`config.mk`:
```
export PLATFORM = ihp-sg13g2
export DESIGN_NAME = instruction_encoder
export DESIGN_NICKNAME = d
export VERILOG_FILES = /design/src/rtl/instruction_encoder.sv
export SDC_FILE = /design/constraint.sdc
export NUM_CORES = 1
export LEC_CHECK = 0
export ABC_AREA = 1
export BUFFER_PORTS_ARGS = -buffer_cell sg13g2_buf_2
export CORE_ASPECT_RATIO = 0.9
export CORE_UTILIZATION = 46
export DETAILED_ROUTE_END_ITERATION = 6
export PLACE_DENSITY = 0.86
export REMOVE_ABC_BUFFERS = 1
export SLEW_MARGIN = 15
export SYNTH_ARGS = -nofsm -noshare
export SYNTH_HDL_FRONTEND = slang
export SYNTH_SLANG_ARGS = --single-unit
```
`constraint.sdc`:
```
create_clock -name clk_i -period 1.75 [get_ports clk_i]
set_clock_uncertainty 0.2 [all_clocks]
set_input_delay 0.35 -clock clk_i [delete_from_list [all_inputs] [get_ports clk_i]]
set_output_delay 0.35 -clock clk_i [all_outputs]
set_load 0.005 [all_outputs]
```
`src/rtl/instruction_encoder.sv`:
```
// RV32I instruction encoder: packs decoded fields plus a full immediate into a 32-bit word
// and streams encoded words into instruction memory at consecutive word addresses.
module instruction_encoder #(
    parameter int unsigned ADDR_WIDTH = 10,
    parameter int unsigned BASE_ADDR  = 0
) (
    input  logic                  clk_i,
    input  logic                  rst_i,
    input  logic                  start_i,
    input  logic                  req_valid_i,
    output logic                  req_ready_o,
    input  logic [2:0]            req_format_i,
    input  logic [6:0]            req_opcode_i,
    input  logic [2:0]            req_funct3_i,
    input  logic [6:0]            req_funct7_i,
    input  logic [4:0]            req_rd_i,
    input  logic [4:0]            req_rs1_i,
    input  logic [4:0]            req_rs2_i,
    input  logic [31:0]           req_imm_i,
    output logic                  wr_valid_o,
    input  logic                  wr_ready_i,
    output logic [ADDR_WIDTH-1:0] wr_addr_o,
    output logic [31:0]           wr_data_o,
    output logic [ADDR_WIDTH:0]   count_o,
    output logic                  full_o,
    output logic                  err_o,
    output logic [1:0]            err_code_o
);

    localparam int unsigned CNT_W = ADDR_WIDTH + 1;
    localparam logic [ADDR_WIDTH-1:0] LAST_ADDR = '1;

    localparam logic [2:0] FMT_R = 3'd0;
    localparam logic [2:0] FMT_I = 3'd1;
    localparam logic [2:0] FMT_S = 3'd2;
    localparam logic [2:0] FMT_B = 3'd3;
    localparam logic [2:0] FMT_U = 3'd4;
    localparam logic [2:0] FMT_J = 3'd5;

    localparam logic [1:0] ERR_NONE  = 2'd0;
    localparam logic [1:0] ERR_FMT   = 2'd1;
    localparam logic [1:0] ERR_RANGE = 2'd2;
    localparam logic [1:0] ERR_ALIGN = 2'd3;

    typedef enum logic [1:0] {
        S_IDLE  = 2'd0,
        S_RUN   = 2'd1,
        S_FULL  = 2'd2,
        S_ERROR = 2'd3
    } state_t;

    state_t                r_state;
    state_t                w_state_nxt;
    logic                  r_wr_valid;
    logic [ADDR_WIDTH-1:0] r_wr_addr;
    logic [31:0]           r_wr_data;
    logic [CNT_W-1:0]      r_count;
    logic                  r_full;
    logic                  r_err;
    logic [1:0]            r_err_code;

    logic        w_drain;
    logic        w_last_pending;
    logic        w_ready;
    logic        w_accept;
    logic        w_fmt_bad;
    logic        w_misalign;
    logic        w_range_bad;
    logic [1:0]  w_chk_code;
    logic [31:0] w_word;

    assign w_drain        = r_wr_valid && wr_ready_i;
    // The word at the last address must not be followed by another: the address never wraps.
    assign w_last_pending = r_wr_valid && (r_wr_addr == LAST_ADDR);
    assign w_ready        = (r_state == S_RUN) && !start_i && (!r_wr_valid || wr_ready_i)
                            && !w_last_pending;
    assign w_accept       = req_valid_i && w_ready;

    assign w_fmt_bad  = (req_format_i > FMT_J) || (req_opcode_i[1:0] != 2'b11);
    assign w_misalign = ((req_format_i == FMT_B) || (req_format_i == FMT_J)) && req_imm_i[0];

    // Immediate range check and first-failure-wins error cause
    always_comb begin
        w_range_bad = 1'b0;
        w_chk_code  = ERR_NONE;
        case (req_format_i)
            FMT_I, FMT_S: w_range_bad = (req_imm_i != {{20{req_imm_i[11]}}, req_imm_i[11:0]});
            FMT_B:        w_range_bad = (req_imm_i != {{19{req_imm_i[12]}}, req_imm_i[12:0]});
            FMT_J:        w_range_bad = (req_imm_i != {{11{req_imm_i[20]}}, req_imm_i[20:0]});
            FMT_U:        w_range_bad = (req_imm_i[11:0] != 12'd0);
            default:      w_range_bad = 1'b0;
        endcase
        if (w_fmt_bad) begin
            w_chk_code = ERR_FMT;
        end else if (w_misalign) begin
            w_chk_code = ERR_ALIGN;
        end else if (w_range_bad) begin
            w_chk_code = ERR_RANGE;
        end
    end

    // Scatter the immediate into its format-specific bit positions
    always_comb begin
        w_word = 32'd0;
        case (req_format_i)
            FMT_R: w_word = {req_funct7_i, req_rs2_i, req_rs1_i, req_funct3_i, req_rd_i, req_opcode_i};
            FMT_I: w_word = {req_imm_i[11:0], req_rs1_i, req_funct3_i, req_rd_i, req_opcode_i};
            FMT_S: w_word = {req_imm_i[11:5], req_rs2_i, req_rs1_i, req_funct3_i,
                             req_imm_i[4:0], req_opcode_i};
            FMT_B: w_word = {req_imm_i[12], req_imm_i[10:5], req_rs2_i, req_rs1_i, req_funct3_i,
                             req_imm_i[4:1], req_imm_i[11], req_opcode_i};
            FMT_U: w_word = {req_imm_i[31:12], req_rd_i, req_opcode_i};
            FMT_J: w_word = {req_imm_i[20], req_imm_i[10:1], req_imm_i[11], req_imm_i[19:12],
                             req_rd_i, req_opcode_i};
            default: w_word = 32'd0;
        endcase
    end

    always_ff @(posedge clk_i or posedge rst_i) begin
        if (rst_i) begin
            r_state <= S_IDLE;
        end else begin
            r_state <= w_state_nxt;
        end
    end

    always_comb begin
        w_state_nxt = r_state;
        if (start_i) begin
            w_state_nxt = S_RUN;
        end else if (r_state == S_RUN) begin
            if (w_accept && (w_chk_code != ERR_NONE)) begin
                w_state_nxt = S_ERROR;
            end else if (w_drain && (r_wr_addr == LAST_ADDR)) begin
                w_state_nxt = S_FULL;
            end
        end
    end

    // Output register, address/count tracking and sticky error
    always_ff @(posedge clk_i or posedge rst_i) begin
        if (rst_i) begin
            r_wr_valid <= 1'b0;
            r_wr_addr  <= '0;
            r_wr_data  <= 32'd0;
            r_count    <= '0;
            r_full     <= 1'b0;
            r_err      <= 1'b0;
            r_err_code <= ERR_NONE;
        end else if (start_i) begin
            r_wr_valid <= 1'b0;
            r_wr_addr  <= ADDR_WIDTH'(BASE_ADDR);
            r_count    <= '0;
            r_full     <= 1'b0;
            r_err      <= 1'b0;
            r_err_code <= ERR_NONE;
        end else begin
            if (w_drain) begin
                r_count <= r_count + CNT_W'(1);
                if (r_wr_addr == LAST_ADDR) begin
                    r_full <= 1'b1;
                end else begin
                    r_wr_addr <= r_wr_addr + ADDR_WIDTH'(1);
                end
            end
            if (w_accept && (w_chk_code == ERR_NONE)) begin
                r_wr_valid <= 1'b1;
                r_wr_data  <= w_word;
            end else if (w_drain) begin
                r_wr_valid <= 1'b0;
            end
            if (w_accept && (w_chk_code != ERR_NONE)) begin
                r_err      <= 1'b1;
                r_err_code <= w_chk_code;
            end
        end
    end

    assign req_ready_o = w_ready;
    assign wr_valid_o  = r_wr_valid;
    assign wr_addr_o   = r_wr_addr;
    assign wr_data_o   = r_wr_data;
    assign count_o     = r_count;
    assign full_o      = r_full;
    assign err_o       = r_err;
    assign err_code_o  = r_err_code;

endmodule

```
==> metrics.txt, run 1 <==
# TYPE chip_impl_metric gauge
chip_impl_info{name="start_kind",value="register"} 1
chip_impl_metric{name="post-route-period-util",unit=""} 1.04
chip_impl_info{name="synth_comb_area_leader",value="simple AND/OR/NAND/NOR gates"} 1
chip_impl_metric{name="pins_over_their_fanout_limit",unit=""} 1
chip_impl_metric{name="cp_num_buf_inv",unit=""} 3
chip_impl_metric{name="die_width",unit="µm"} 155
chip_impl_metric{name="cts_buffer_depth",unit=""} 2
chip_impl_metric{name="initial_core_util",unit=""} 0.470
chip_impl_metric{name="worst_slack",unit="ns"} -0.0724
chip_impl_info{name="status",value="complete, but fails checks"} 1
chip_impl_metric{name="port_buffers",unit=""} 130
chip_impl_metric{name="grt_first_pass_wirelength",unit="µm"} 24200
chip_impl_metric{name="final_design_area_no_fill",unit="mm²"} 0.00855
chip_impl_metric{name="routed_wirelength",unit="µm"} 16200
chip_impl_metric{name="metal2_usage",unit=""} 0.249
chip_impl_metric{name="timing.critical_path.arrival",unit="ns"} 1.27
chip_impl_metric{name="postSynthCellCount",unit=""} 407
chip_impl_metric{name="seqCellArea",unit="mm²"} 0.00295
chip_impl_metric{name="first_global_vias",unit=""} 3687
chip_impl_metric{name="nFillCells",unit=""} 636
chip_impl_metric{name="ys_ff_latch",unit=""} 60
chip_impl_metric{name="route.antenna.remaining_nets",unit=""} 0
chip_impl_metric{name="clock-sinks",unit=""} 60
chip_impl_metric{name="route.detailed.drc",unit=""} 0
chip_impl_metric{name="chipHeight",unit="µm"} 143
chip_impl_metric{name="area.growth.synth_to_final",unit="%"} 43.7
chip_impl_metric{name="post-route-min-period",unit="ns"} 1.82
chip_impl_metric{name="antenna-diode-count",unit=""} 0
chip_impl_metric{name="detailed_place.area",unit="mm²"} 0.00738
chip_impl_info{name="min-delay-path-class",value="in -> reg"} 1
chip_impl_metric{name="grt_max_degree",unit=""} 17
chip_impl_metric{name="finalHoldViolCount",unit=""} 0
chip_impl_metric{name="num_vias",unit=""} 3647
chip_impl_info{name="crit_path_cell_trace",value="nand2_2 -> nor3_2 -> nand4_1 -> buf_2 -> nor2_2 -> inv_2 -> nor2_2 -> nor2_1 -> buf_2"} 1
chip_impl_info{name="worst-setup-path-type",value="reg -> out"} 1
chip_impl_metric{name="synth_simple_gate_area_share",unit=""} 0.299
chip_impl_metric{name="yosysSeqAreaShare",unit=""} 0.494
chip_impl_metric{name="overall_power_after_layout",unit="W"} 0.00370
chip_impl_metric{name="synth.avg_cell_area",unit="µm²"} 14.6
chip_impl_metric{name="drt-wirelength-per-cell",unit="µm"} 25.5
chip_impl_info{name="unrepaired_setup_endpoints_after_global_routing",value="true"} 1
chip_impl_metric{name="leak_pwr",unit="nW"} 316
chip_impl_metric{name="num-nets-final",unit=""} 706
chip_impl_info{name="layout.cells.most_common",value="sg13g2_buf_2"} 1
chip_impl_metric{name="cts_made_buffers",unit=""} 17
chip_impl_metric{name="summed_instance_area_of_the_synthesized_netlist",unit="mm²"} 0.00595
chip_impl_metric{name="drive_above_1_share",unit=""} 0.371
chip_impl_info{name="post-synth-top-area-cell",value="sg13g2_dfrbpq_1"} 1
chip_impl_metric{name="ir_worst_vdd",unit="mV"} 4.38
chip_impl_metric{name="dp_slack",unit="ns"} -0.0668
chip_impl_metric{name="use_metal4",unit=""} 0.00255
chip_impl_metric{name="drt_pre_antenna_iters",unit=""} 4
chip_impl_metric{name="slowest_delay",unit="ns"} 0.19
chip_impl_metric{name="powerDensity",unit="mW/mm²"} 432
chip_impl_metric{name="grt_util_metal3",unit=""} 0.151
chip_impl_metric{name="final-instance-count-excl-fill",unit=""} 636
chip_impl_metric{name="viasPerCell",unit=""} 5.73
chip_impl_info{name="violations",value="fanout limit, setup timing"} 1
chip_impl_metric{name="synth.area.mux_share",unit=""} 0
chip_impl_metric{name="multi_input_comb_area",unit="mm²"} 0.00274
chip_impl_metric{name="report.final.setup_viol",unit=""} 1
chip_impl_metric{name="synth_compound_area_frac",unit=""} 0.134
chip_impl_metric{name="antenna_found_initial",unit=""} 0
chip_impl_metric{name="post-route-util",unit=""} 0.676
chip_impl_metric{name="achievable-frequency",unit="GHz"} 0.549
chip_impl_metric{name="grt_overflow",unit=""} 0
chip_impl_metric{name="clk_transition_reported_paths",unit="ns"} 0.03
chip_impl_metric{name="count_of_pins_on_the_block_boundary",unit=""} 131
chip_impl_info{name="most-common-layout-cells",value="sg13g2_buf_2, sg13g2_buf_1, sg13g2_nand2_1, sg13g2_dfrbpq_1, sg13g2_nor2_1"} 1
chip_impl_metric{name="gp_congestion",unit=""} 0.592
chip_impl_metric{name="grt_use_total",unit=""} 0.0975
chip_impl_info{name="synthTopCellsByArea",value="sg13g2_dfrbpq_1, sg13g2_nand2_1, sg13g2_o21ai_1, sg13g2_nor2_1, sg13g2_inv_1"} 1
chip_impl_info{name="critPathTopFamily",value="simple AND/OR/NAND/NOR gates"} 1
chip_impl_metric{name="synth.yosys.warnings",unit=""} 1
chip_impl_metric{name="dpl.hpwl",unit="µm"} 12200
chip_impl_metric{name="later_pin_clock_latency_in_the_skew_report",unit="ns"} 0.33
chip_impl_info{name="top_usage_layer",value="Metal2"} 1
chip_impl_info{name="endpoint_kind",value="primary output"} 1
chip_impl_metric{name="required",unit="ns"} 1.20
chip_impl_metric{name="core-area",unit="mm²"} 0.0127
chip_impl_metric{name="dr.first_iter.drc_count",unit=""} 234
chip_impl_info{name="clock_tree_from_tritoncts",value="done"} 1
chip_impl_metric{name="maxSlewViolCount",unit=""} 0
chip_impl_metric{name="floorplan.tapcells",unit=""} 0
chip_impl_metric{name="slew_headroom",unit=""} 0.857
chip_impl_metric{name="number_of_max_capacitance_violations_reported",unit=""} 0
chip_impl_metric{name="design.die.area",unit="mm²"} 0.0221
chip_impl_info{name="root_buf_cell",value="sg13g2_buf_4"} 1
chip_impl_info{name="slowest_stage",value="sg13g2_dfrbpq_2"} 1
chip_impl_metric{name="post_synth_xor_area_fraction",unit=""} 0
chip_impl_metric{name="timing.critical_path.fanout_max",unit=""} 2
chip_impl_metric{name="synth.distinct_cells",unit=""} 26
chip_impl_metric{name="worstMarginPinSlew",unit="ns"} 0.359
chip_impl_metric{name="numPlacedInstances",unit=""} 579
chip_impl_metric{name="synth_top_cell_area_share",unit=""} 0.494
chip_impl_metric{name="clock_tree.htree_level_count",unit=""} 4
chip_impl_metric{name="rows",unit=""} 28
path summary, 6_finish.rpt:
| kind | startpoint | endpoint | slack [ns] | cells after the start |
|---|---|---|---|---|
| setup reg to reg | wr_addr_o[0] | wr_data_o[25] | 0.02 | 15 |
| min in group asynchronous | rst_i | count_o[4] | 0.16 | 3 |
| hold / removal | req_opcode_i[6] | wr_data_o[6] | 0.02 | 3 |
| hold reg to reg | wr_data_o[0] | wr_data_o[0] | 0.08 | 1 |
| setup / recovery | wr_addr_o[0] | req_ready_o | -0.07 | 9 |
| max in group asynchronous | rst_i | wr_data_o[20] | 0.77 | 4 |
synth_stat cells:
library cell      n
sg13g2_nor3_2     1
sg13g2_buf_2      1
sg13g2_nor2_2     7
sg13g2_nand4_1    2
sg13g2_nand3_1   11
sg13g2_inv_2      2
sg13g2_o21ai_1   41
sg13g2_nand2_1   92
sg13g2_dfrbpq_1  60
sg13g2_nand2b_2   1
sg13g2_nor4_1     1
sg13g2_a221oi_1  13
sg13g2_a21o_1     1
sg13g2_nor2b_1   15
sg13g2_nand2_2    3
sg13g2_a21oi_1   10
sg13g2_nor3_1    21
sg13g2_inv_1     36
sg13g2_a22oi_1   12
sg13g2_buf_1      4
sg13g2_nand2b_1   9
sg13g2_buf_8      7
sg13g2_nor2b_2    4
sg13g2_nand3b_1   2
sg13g2_nor2_1    49
sg13g2_inv_4      2
flip-flops by register name, summed over array words and instances, names as in the netlist:
| signal | flops |
|---|---|
| err_code_o | 2 |
| wr_addr_o | 10 |
| count_o | 11 |
| r_state | 2 |
| full_o | 1 |
| err_o | 1 |
| wr_data_o | 32 |
| wr_valid_o | 1 |
final cells by class:
class / instances / area share
inverters: 40 / 0.0284
repair buffers: 220 / 0.258
flip-flops and latches: 60 / 0.345
multi-input cells: 295 / 0.320
clock buffers: 17 / 0.0458
clock inverters: 4 / 0.00255
layer usage:
metal | routed length [µm] | share of wire | vias up
Metal2 | 8540 | 0.53 | 1666
Metal5 | 14 | 0.00086 | -
Metal3 | 6870 | 0.42 | 123
Metal1 | - | - | 1856
Metal4 | 757 | 0.047 | 2
where the power goes:
part | internal [W] | total (W) | switching (W)
clock network | 0.000694 | 0.00109 | 0.000395
logic | 0.000244 | 0.000466 | 0.000222
registers | 0.00207 | 0.00214 | 0.0000675
kinds of logic (layout without fill, tap and decap cells):
logic type | count (synthesis) | count (layout)
AOI/OAI and AO/OA | 77 | 77
buffers and inverters | 52 | 281
and+or+nand+nor | 218 | 218
DFF | 60 | 60
through the flow:
stage,hold WS [ns],TNS [ns]
finish,0.0212,-0.0724
global route,0.00840,-3.87
CTS,0.00603,-0.0814
detailed placement,0.0796,-1.17
global placement,0.0720,-0.269
floorplan,0.0650,-7.73
worst reg2reg max path, stage delays in order (launching register included):
cell and delay, ns:
sg13g2_dfrbpq_2 0.19, sg13g2_nand2_2 0.06, sg13g2_nor3_2 0.10, sg13g2_nand4_1 0.15
sg13g2_buf_2 0.13, sg13g2_nor2_2 0.08, sg13g2_inv_2 0.06, sg13g2_nor2_2 0.06
sg13g2_buf_1 0.08, sg13g2_buf_2 0.07, sg13g2_nor3_2 0.06, sg13g2_nand2b_2 0.08
sg13g2_buf_8 0.11, sg13g2_buf_1 0.08, sg13g2_buf_1 0.07, sg13g2_o21ai_1 0.05
timing repair:
action | in CTS | in global routing
endpoints found under the setup margin | 27 | 44
gates resized for setup | 12 | 67
endpoints found under the hold margin | 4 | 0
hold buffers | 4 | 0
setup buffers | 21 | 17
pin swaps | 5 | 8
Note: power is estimated with default switching activity, not from simulation.
==> run 2: changes to the inputs <==
--- a/config.mk
+++ b/config.mk
@@ -7,12 +7,11 @@
 export LEC_CHECK = 0
 export ABC_AREA = 1
 export BUFFER_PORTS_ARGS = -buffer_cell sg13g2_buf_2
+export CAP_MARGIN = 20
 export CORE_ASPECT_RATIO = 0.9
 export CORE_UTILIZATION = 46
 export DETAILED_ROUTE_END_ITERATION = 6
 export PLACE_DENSITY = 0.86
-export REMOVE_ABC_BUFFERS = 1
-export SLEW_MARGIN = 15
 export SYNTH_ARGS = -nofsm -noshare
 export SYNTH_HDL_FRONTEND = slang
 export SYNTH_SLANG_ARGS = --single-unit
==> metrics.txt, run 2 (synthesis results as in run 1) <==
# TYPE chip_impl_metric gauge
chip_impl_metric{name="leak_pwr",unit="nW"} 340
chip_impl_metric{name="num-nets-final",unit=""} 684
chip_impl_metric{name="maxSlewViolCount",unit=""} 0
chip_impl_metric{name="slowest_delay",unit="ns"} 0.20
chip_impl_metric{name="count_of_pins_on_the_block_boundary",unit=""} 131
chip_impl_metric{name="finalHoldViolCount",unit=""} 0
chip_impl_metric{name="clk_transition_reported_paths",unit="ns"} 0.03
chip_impl_metric{name="post-route-period-util",unit=""} 1.01
chip_impl_metric{name="final.setup.tns",unit="ns"} -0.0122
chip_impl_metric{name="slew_headroom",unit=""} 0.877
chip_impl_info{name="status",value="complete, but fails checks"} 1
chip_impl_metric{name="rows",unit=""} 28
chip_impl_info{name="timing.critical_path.mode_cell",value="sg13g2_nor2_2"} 1
chip_impl_metric{name="gp_congestion",unit=""} 0.605
chip_impl_metric{name="viasPerCell",unit=""} 5.64
chip_impl_metric{name="dpl.hpwl",unit="µm"} 12200
chip_impl_info{name="hold_path.startpoint",value="req_imm_i[16]"} 1
chip_impl_metric{name="grt_use_total",unit=""} 0.0942
chip_impl_info{name="most-common-layout-cells",value="sg13g2_buf_2, sg13g2_nand2_1, sg13g2_dfrbpq_1, sg13g2_buf_1, sg13g2_nor2_1"} 1
chip_impl_metric{name="later_pin_clock_latency_in_the_skew_report",unit="ns"} 0.33
chip_impl_info{name="worst-setup-path-type",value="reg -> out"} 1
chip_impl_metric{name="nFillCells",unit=""} 661
chip_impl_metric{name="drive_above_1_share",unit=""} 0.318
chip_impl_metric{name="pins_over_their_fanout_limit",unit=""} 1
chip_impl_info{name="crit_path_cell_trace",value="inv_4 -> nor3_2 -> nand4_1 -> nor2_2 -> inv_2 -> nor2_2 -> nor2_1 -> buf_2"} 1
chip_impl_metric{name="worst_slack",unit="ns"} -0.0122
chip_impl_metric{name="dr_wl_metal3",unit="µm"} 6310
chip_impl_info{name="start_kind",value="register"} 1
chip_impl_info{name="min-delay-path-class",value="in -> reg"} 1
chip_impl_info{name="cp-startpoint",value="wr_addr_o[3]"} 1
chip_impl_metric{name="clock_tree.htree_level_count",unit=""} 4
chip_impl_metric{name="powerDensity",unit="mW/mm²"} 455
chip_impl_metric{name="dp_slack",unit="ns"} -0.235
chip_impl_metric{name="worstMarginPinSlew",unit="ns"} 0.308
chip_impl_metric{name="initial_core_util",unit=""} 0.470
chip_impl_metric{name="routedLengthmetal2",unit="µm"} 7880
chip_impl_metric{name="grt_first_pass_wirelength",unit="µm"} 23200
chip_impl_metric{name="achievable-frequency",unit="GHz"} 0.567
chip_impl_metric{name="cts_made_buffers",unit=""} 17
chip_impl_metric{name="route.antenna.remaining_nets",unit=""} 0
chip_impl_metric{name="routed_wirelength",unit="µm"} 14800
chip_impl_metric{name="cp_num_buf_inv",unit=""} 3
chip_impl_metric{name="timing.critical_path.fanout_max",unit=""} 3
chip_impl_metric{name="port_buffers",unit=""} 130
chip_impl_info{name="critPathTopFamily",value="simple AND/OR/NAND/NOR gates"} 1
chip_impl_metric{name="design.die.area",unit="mm²"} 0.0221
chip_impl_info{name="slowest_stage",value="sg13g2_dfrbpq_2"} 1
chip_impl_metric{name="antenna_found_initial",unit=""} 0
chip_impl_metric{name="die_width",unit="µm"} 155
chip_impl_info{name="endpoint_kind",value="primary output"} 1
chip_impl_metric{name="grt_overflow",unit=""} 0
chip_impl_info{name="layout.cells.most_common",value="sg13g2_buf_2"} 1
chip_impl_metric{name="timing.critical_path.arrival",unit="ns"} 1.21
chip_impl_metric{name="synth_net_count",unit=""} 479
chip_impl_metric{name="cts_buffer_depth",unit=""} 2
chip_impl_metric{name="number_of_max_capacitance_violations_reported",unit=""} 0
chip_impl_metric{name="largest_register_ffs",unit=""} 32
chip_impl_info{name="unrepaired_setup_endpoints_after_global_routing",value="true"} 1
chip_impl_metric{name="clock-sinks",unit=""} 60
chip_impl_info{name="root_buf_cell",value="sg13g2_buf_4"} 1
chip_impl_metric{name="area.growth.synth_to_final",unit="%"} 34.8
chip_impl_metric{name="floorplan.tapcells",unit=""} 0
chip_impl_info{name="reg2reg_from",value="wr_addr_o[3]"} 1
chip_impl_metric{name="chipHeight",unit="µm"} 143
chip_impl_metric{name="core-area",unit="mm²"} 0.0127
chip_impl_metric{name="first_global_vias",unit=""} 3499
chip_impl_metric{name="num_vias",unit=""} 3464
chip_impl_metric{name="detailroute.wirelength.metal4",unit="µm"} 631
chip_impl_metric{name="route.detailed.drc",unit=""} 0
chip_impl_metric{name="ir_worst_vdd",unit="mV"} 12.1
chip_impl_metric{name="drt_pre_antenna_iters",unit=""} 4
chip_impl_metric{name="drt-wirelength-per-cell",unit="µm"} 24.1
chip_impl_metric{name="antenna-diode-count",unit=""} 0
chip_impl_metric{name="report.final.setup_viol",unit=""} 1
chip_impl_info{name="clock_tree_from_tritoncts",value="done"} 1
chip_impl_metric{name="dr.first_iter.drc_count",unit=""} 158
chip_impl_metric{name="grt_max_degree",unit=""} 17
chip_impl_info{name="violations",value="fanout limit, setup timing"} 1
chip_impl_metric{name="post-route-min-period",unit="ns"} 1.76
chip_impl_metric{name="required",unit="ns"} 1.20
-- run 2: cell types whose count changed in the layout (fill, tap and decap cells not counted), moves of 3 or more --
cell,previous run,this run
sg13g2_buf_2,135,132
sg13g2_nand2_1,55,91
sg13g2_inv_4,2,5
sg13g2_inv_2,8,5
sg13g2_buf_16,7,0
sg13g2_nand2_2,40,4
sg13g2_buf_4,1,7
sg13g2_buf_1,70,53
-- run 2: area by class of cell --
cell class,count,area [µm²],area share
Sequential cell,60,2950,0.368
Multi-Input combinational cell,295,2600,0.324
Inverter,40,254,0.0317
Clock buffer,17,392,0.0489
Clock inverter,4,21.8,0.00272
Timing Repair Buffer,198,1800,0.224
-- run 2: path summary, 6_finish.rpt --
path	end	slack, ns	depth (start not counted)
worst max-delay path	req_ready_o	-0.01	8
worst min-delay path	wr_data_o[16]	0.05	3
worst max register to register	wr_data_o[28]	0.09	13
worst min register to register	wr_data_o[1]	0.08	1
max in group asynchronous	err_o	0.74	5
min in group asynchronous	wr_data_o[25]	0.08	2
-- run 2: report_power, final --
group | internal (W) | switching, W
clock | 0.000693 | 0.000384
combinational | 0.000219 | 0.000213
sequential | 0.00207 | 0.0000609
-- run 2: worst reg2reg max path, stage delays in order (launching register included) --
cell             delay [ns]
sg13g2_dfrbpq_2        0.20
sg13g2_inv_4           0.04
sg13g2_nor3_2          0.11
sg13g2_nand4_1         0.18
sg13g2_nor2_2          0.11
sg13g2_inv_2           0.06
sg13g2_nor2_2          0.07
sg13g2_nor3_1          0.08
sg13g2_nand2b_2        0.05
sg13g2_buf_4           0.12
sg13g2_buf_4           0.10
sg13g2_buf_2           0.11
sg13g2_nand2_1         0.07
sg13g2_o21ai_1         0.04
-- run 2: stage by stage --
stage,power (W),area (µm²),hold WS (ns),utilization,std cells
floorplan,0.00231,5950,0.0650,-,407
global placement,0.00256,7350,0.0725,0.581,573
detailed placement,0.00258,7370,0.0752,0.582,575
CTS,0.00367,7920,0.0393,0.626,606
global route,0.00380,8020,0.0321,0.634,614
finish,0.00365,8020,0.0526,0.634,614
-- run 2: layer usage --
layer   part of all wire  track usage  vias up
Metal1                 -            -     1818
Metal2              0.53        0.242     1542
Metal3              0.43        0.143      104
Metal4             0.043      0.00467        0
Metal5                 0            0        -
-- run 2: what timing repair did --
action                     4_1_cts  5_1_grt
hold buffers                     5        0
hold endpoints to repair         5        0
pin swaps                        3        5
setup endpoints to repair        5        6
gates resized for setup          8       13
setup buffers                    5        8
gates cloned                     0        0
==> run 3: changes to the inputs <==
--- a/config.mk
+++ b/config.mk
@@ -11,7 +11,7 @@
 export CORE_ASPECT_RATIO = 0.9
 export CORE_UTILIZATION = 46
 export DETAILED_ROUTE_END_ITERATION = 6
-export PLACE_DENSITY = 0.86
+export PLACE_DENSITY_LB_ADDON = 0.25
 export SYNTH_ARGS = -nofsm -noshare
 export SYNTH_HDL_FRONTEND = slang
 export SYNTH_SLANG_ARGS = --single-unit
==> metrics.txt, run 3 (synthesis results as in run 1) <==
# TYPE chip_impl_metric gauge
chip_impl_metric{name="clk_transition_reported_paths",unit="ns"} 0.03
chip_impl_metric{name="grt_max_degree",unit=""} 17
chip_impl_metric{name="post-route-period-util",unit=""} 0.979
chip_impl_metric{name="number_of_max_capacitance_violations_reported",unit=""} 0
chip_impl_metric{name="drt_pre_antenna_iters",unit=""} 4
chip_impl_metric{name="first_global_vias",unit=""} 3603
chip_impl_metric{name="chipHeight",unit="µm"} 143
chip_impl_metric{name="port_buffers",unit=""} 130
chip_impl_metric{name="timing.critical_path.fanout_max",unit=""} 3
chip_impl_metric{name="route.detailed.drc",unit=""} 0
chip_impl_info{name="critPathTopFamily",value="simple AND/OR/NAND/NOR gates"} 1
chip_impl_info{name="crit_path_cell_trace",value="inv_4 -> nor3_2 -> nand4_1 -> nor2_2 -> inv_2 -> nor2_2 -> nor2_2 -> buf_2"} 1
chip_impl_metric{name="routed_wirelength",unit="µm"} 14800
chip_impl_metric{name="worstMarginPinSlew",unit="ns"} 0.289
chip_impl_info{name="slowest_stage",value="sg13g2_dfrbpq_2"} 1
chip_impl_info{name="most-common-layout-cells",value="sg13g2_buf_2, sg13g2_nand2_1, sg13g2_buf_1"} 1
chip_impl_metric{name="slowest_delay",unit="ns"} 0.20
chip_impl_metric{name="initial_core_util",unit=""} 0.470
chip_impl_metric{name="cp_num_buf_inv",unit=""} 3
chip_impl_metric{name="antenna_found_initial",unit=""} 0
chip_impl_metric{name="viasPerCell",unit=""} 5.41
chip_impl_metric{name="design.die.area",unit="mm²"} 0.0221
chip_impl_metric{name="drive_above_1_share",unit=""} 0.320
chip_impl_metric{name="achievable-frequency",unit="GHz"} 0.584
chip_impl_metric{name="power.switching_fraction",unit=""} 0.181
chip_impl_metric{name="report.final.setup_viol",unit=""} 0
chip_impl_info{name="violations",value="fanout limit"} 1
chip_impl_metric{name="core-area",unit="mm²"} 0.0127
chip_impl_metric{name="dp_slack",unit="ns"} -0.0925
chip_impl_metric{name="drt-wirelength-per-cell",unit="µm"} 23.5
chip_impl_info{name="status",value="complete, but fails checks"} 1
chip_impl_metric{name="clock-sinks",unit=""} 60
chip_impl_metric{name="grt_first_pass_wirelength",unit="µm"} 23300
chip_impl_metric{name="post-route-util",unit=""} 0.640
chip_impl_info{name="unrepaired_setup_endpoints_after_global_routing",value="true"} 1
chip_impl_metric{name="num_vias",unit=""} 3404
chip_impl_metric{name="overall_power_after_layout",unit="W"} 0.00365
chip_impl_info{name="clock_tree_from_tritoncts",value="done"} 1
chip_impl_metric{name="ir_worst_vdd",unit="mV"} 6.82
chip_impl_metric{name="fraction_of_power_consumed_by_sequential_logic",unit=""} 0.583
chip_impl_metric{name="gp_congestion",unit=""} 0.596
chip_impl_info{name="endpoint_kind",value="primary output"} 1
chip_impl_metric{name="p_sw",unit="W"} 0.000662
chip_impl_metric{name="leak_pwr",unit="nW"} 330
chip_impl_metric{name="pins_over_their_fanout_limit",unit=""} 1
chip_impl_metric{name="cts_buffer_depth",unit=""} 2
chip_impl_metric{name="whs",unit="ns"} 0.0252
chip_impl_metric{name="comb_power_share",unit=""} 0.119
chip_impl_metric{name="nFillCells",unit=""} 693
chip_impl_metric{name="dpl.hpwl",unit="µm"} 12100
chip_impl_metric{name="antenna-diode-count",unit=""} 0
chip_impl_metric{name="clock_tree.htree_level_count",unit=""} 4
chip_impl_metric{name="slew_headroom",unit=""} 0.885
chip_impl_metric{name="finalHoldViolCount",unit=""} 0
chip_impl_metric{name="rows",unit=""} 28
chip_impl_metric{name="clockPowerShare",unit=""} 0.298
chip_impl_metric{name="dr.first_iter.drc_count",unit=""} 209
chip_impl_info{name="worst-setup-path-type",value="reg -> out"} 1
chip_impl_metric{name="powerDensity",unit="mW/mm²"} 451
chip_impl_metric{name="internal_power",unit="W"} 0.00299
chip_impl_metric{name="timing.critical_path.arrival",unit="ns"} 1.16
chip_impl_metric{name="worst_slack",unit="ns"} 0.0370
chip_impl_metric{name="post-route-min-period",unit="ns"} 1.71
chip_impl_metric{name="floorplan.tapcells",unit=""} 0
chip_impl_metric{name="num-nets-final",unit=""} 699
chip_impl_info{name="layout.cells.most_common",value="sg13g2_buf_2"} 1
chip_impl_info{name="root_buf_cell",value="sg13g2_buf_4"} 1
chip_impl_metric{name="later_pin_clock_latency_in_the_skew_report",unit="ns"} 0.32
chip_impl_info{name="start_kind",value="register"} 1
chip_impl_metric{name="grt_overflow",unit=""} 0
chip_impl_metric{name="die_width",unit="µm"} 155
chip_impl_metric{name="largest_register_ffs",unit=""} 32
chip_impl_metric{name="area.growth.synth_to_final",unit="%"} 36.2
chip_impl_metric{name="synth_net_count",unit=""} 479
chip_impl_metric{name="maxSlewViolCount",unit=""} 0
chip_impl_info{name="min-delay-path-class",value="in -> reg"} 1
chip_impl_metric{name="count_of_pins_on_the_block_boundary",unit=""} 131
chip_impl_metric{name="cts_made_buffers",unit=""} 17
chip_impl_metric{name="grt_use_total",unit=""} 0.0935
chip_impl_metric{name="route.antenna.remaining_nets",unit=""} 0
chip_impl_info{name="timing.critical_path.mode_cell",value="sg13g2_nor2_2"} 1
chip_impl_metric{name="required",unit="ns"} 1.20
run 3: cell types whose count changed in the layout (fill, tap and decap cells not counted), moves of 2 or more:
cell / before / now
sg13g2_buf_1: 53 / 60
sg13g2_buf_2: 132 / 142
sg13g2_dfrbpq_1: 53 / 55
sg13g2_dfrbpq_2: 7 / 5
sg13g2_inv_2: 5 / 7
sg13g2_inv_4: 5 / 3
run 3: repair_timing:
action | in CTS | in global routing
pin swaps | 3 | 3
setup buffers | 5 | 3
hold endpoints to repair | 4 | 0
endpoints found under the setup margin | 1 | 1
hold buffers | 4 | 0
gates resized for setup | 9 | 6
run 3: layer usage:
metal | global-route usage | vias up | wire, µm
Metal2 | 0.236 | 1508 | 7890
Metal1 | - | 1837 | -
Metal4 | 0 | 2 | 251
Metal3 | 0.149 | 57 | 6610
Metal5 | 0 | - | 24
run 3: power by group through the flow:
stage	Sequential [W]	Combinational (W)	Clock, W
after floorplan	0.00214	0.000172	0
after global placement	0.00215	0.000426	0
after detailed placement	0.00215	0.000437	0
after CTS	0.00213	0.000443	0.00111
after global routing	0.00214	0.000491	0.00117
final	0.00213	0.000436	0.00109
run 3: metrics by stage:
stage	TNS, ns	instance area [µm²]	instances
after floorplan	0	5950	407
after global placement	-0.188	7520	596
after detailed placement	-2.22	7520	596
after CTS	0	8070	626
after global routing	-0.0862	8100	629
final	0	8100	629
run 3: tightest hold or removal path, stage by stage:
cell            delay, ns
sg13g2_buf_2         0.06
sg13g2_nand2_1       0.04
sg13g2_o21ai_1       0.06
run 3: worst paths after layout:
path | start | to | slack, ns | cells after the start
setup / recovery | wr_addr_o[3] | req_ready_o | 0.04 | 8
hold / removal | req_opcode_i[6] | wr_data_o[6] | 0.03 | 3
setup reg to reg | wr_addr_o[3] | err_code_o[0] | 0.19 | 13
hold reg to reg | wr_data_o[1] | wr_data_o[1] | 0.08 | 1
max in group asynchronous | rst_i | wr_data_o[3] | 0.91 | 4
min in group asynchronous | rst_i | count_o[0] | 0.08 | 2
run 3: final cells by class:
cell class              count  area, µm²  area share
repair buffers            213       1900       0.234
clock inverters             4       21.8     0.00269
multi-input cells         295       2590       0.320
clock buffers              17        392      0.0484
flip-flops and latches     60       2950       0.364
inverters                  40        247      0.0305
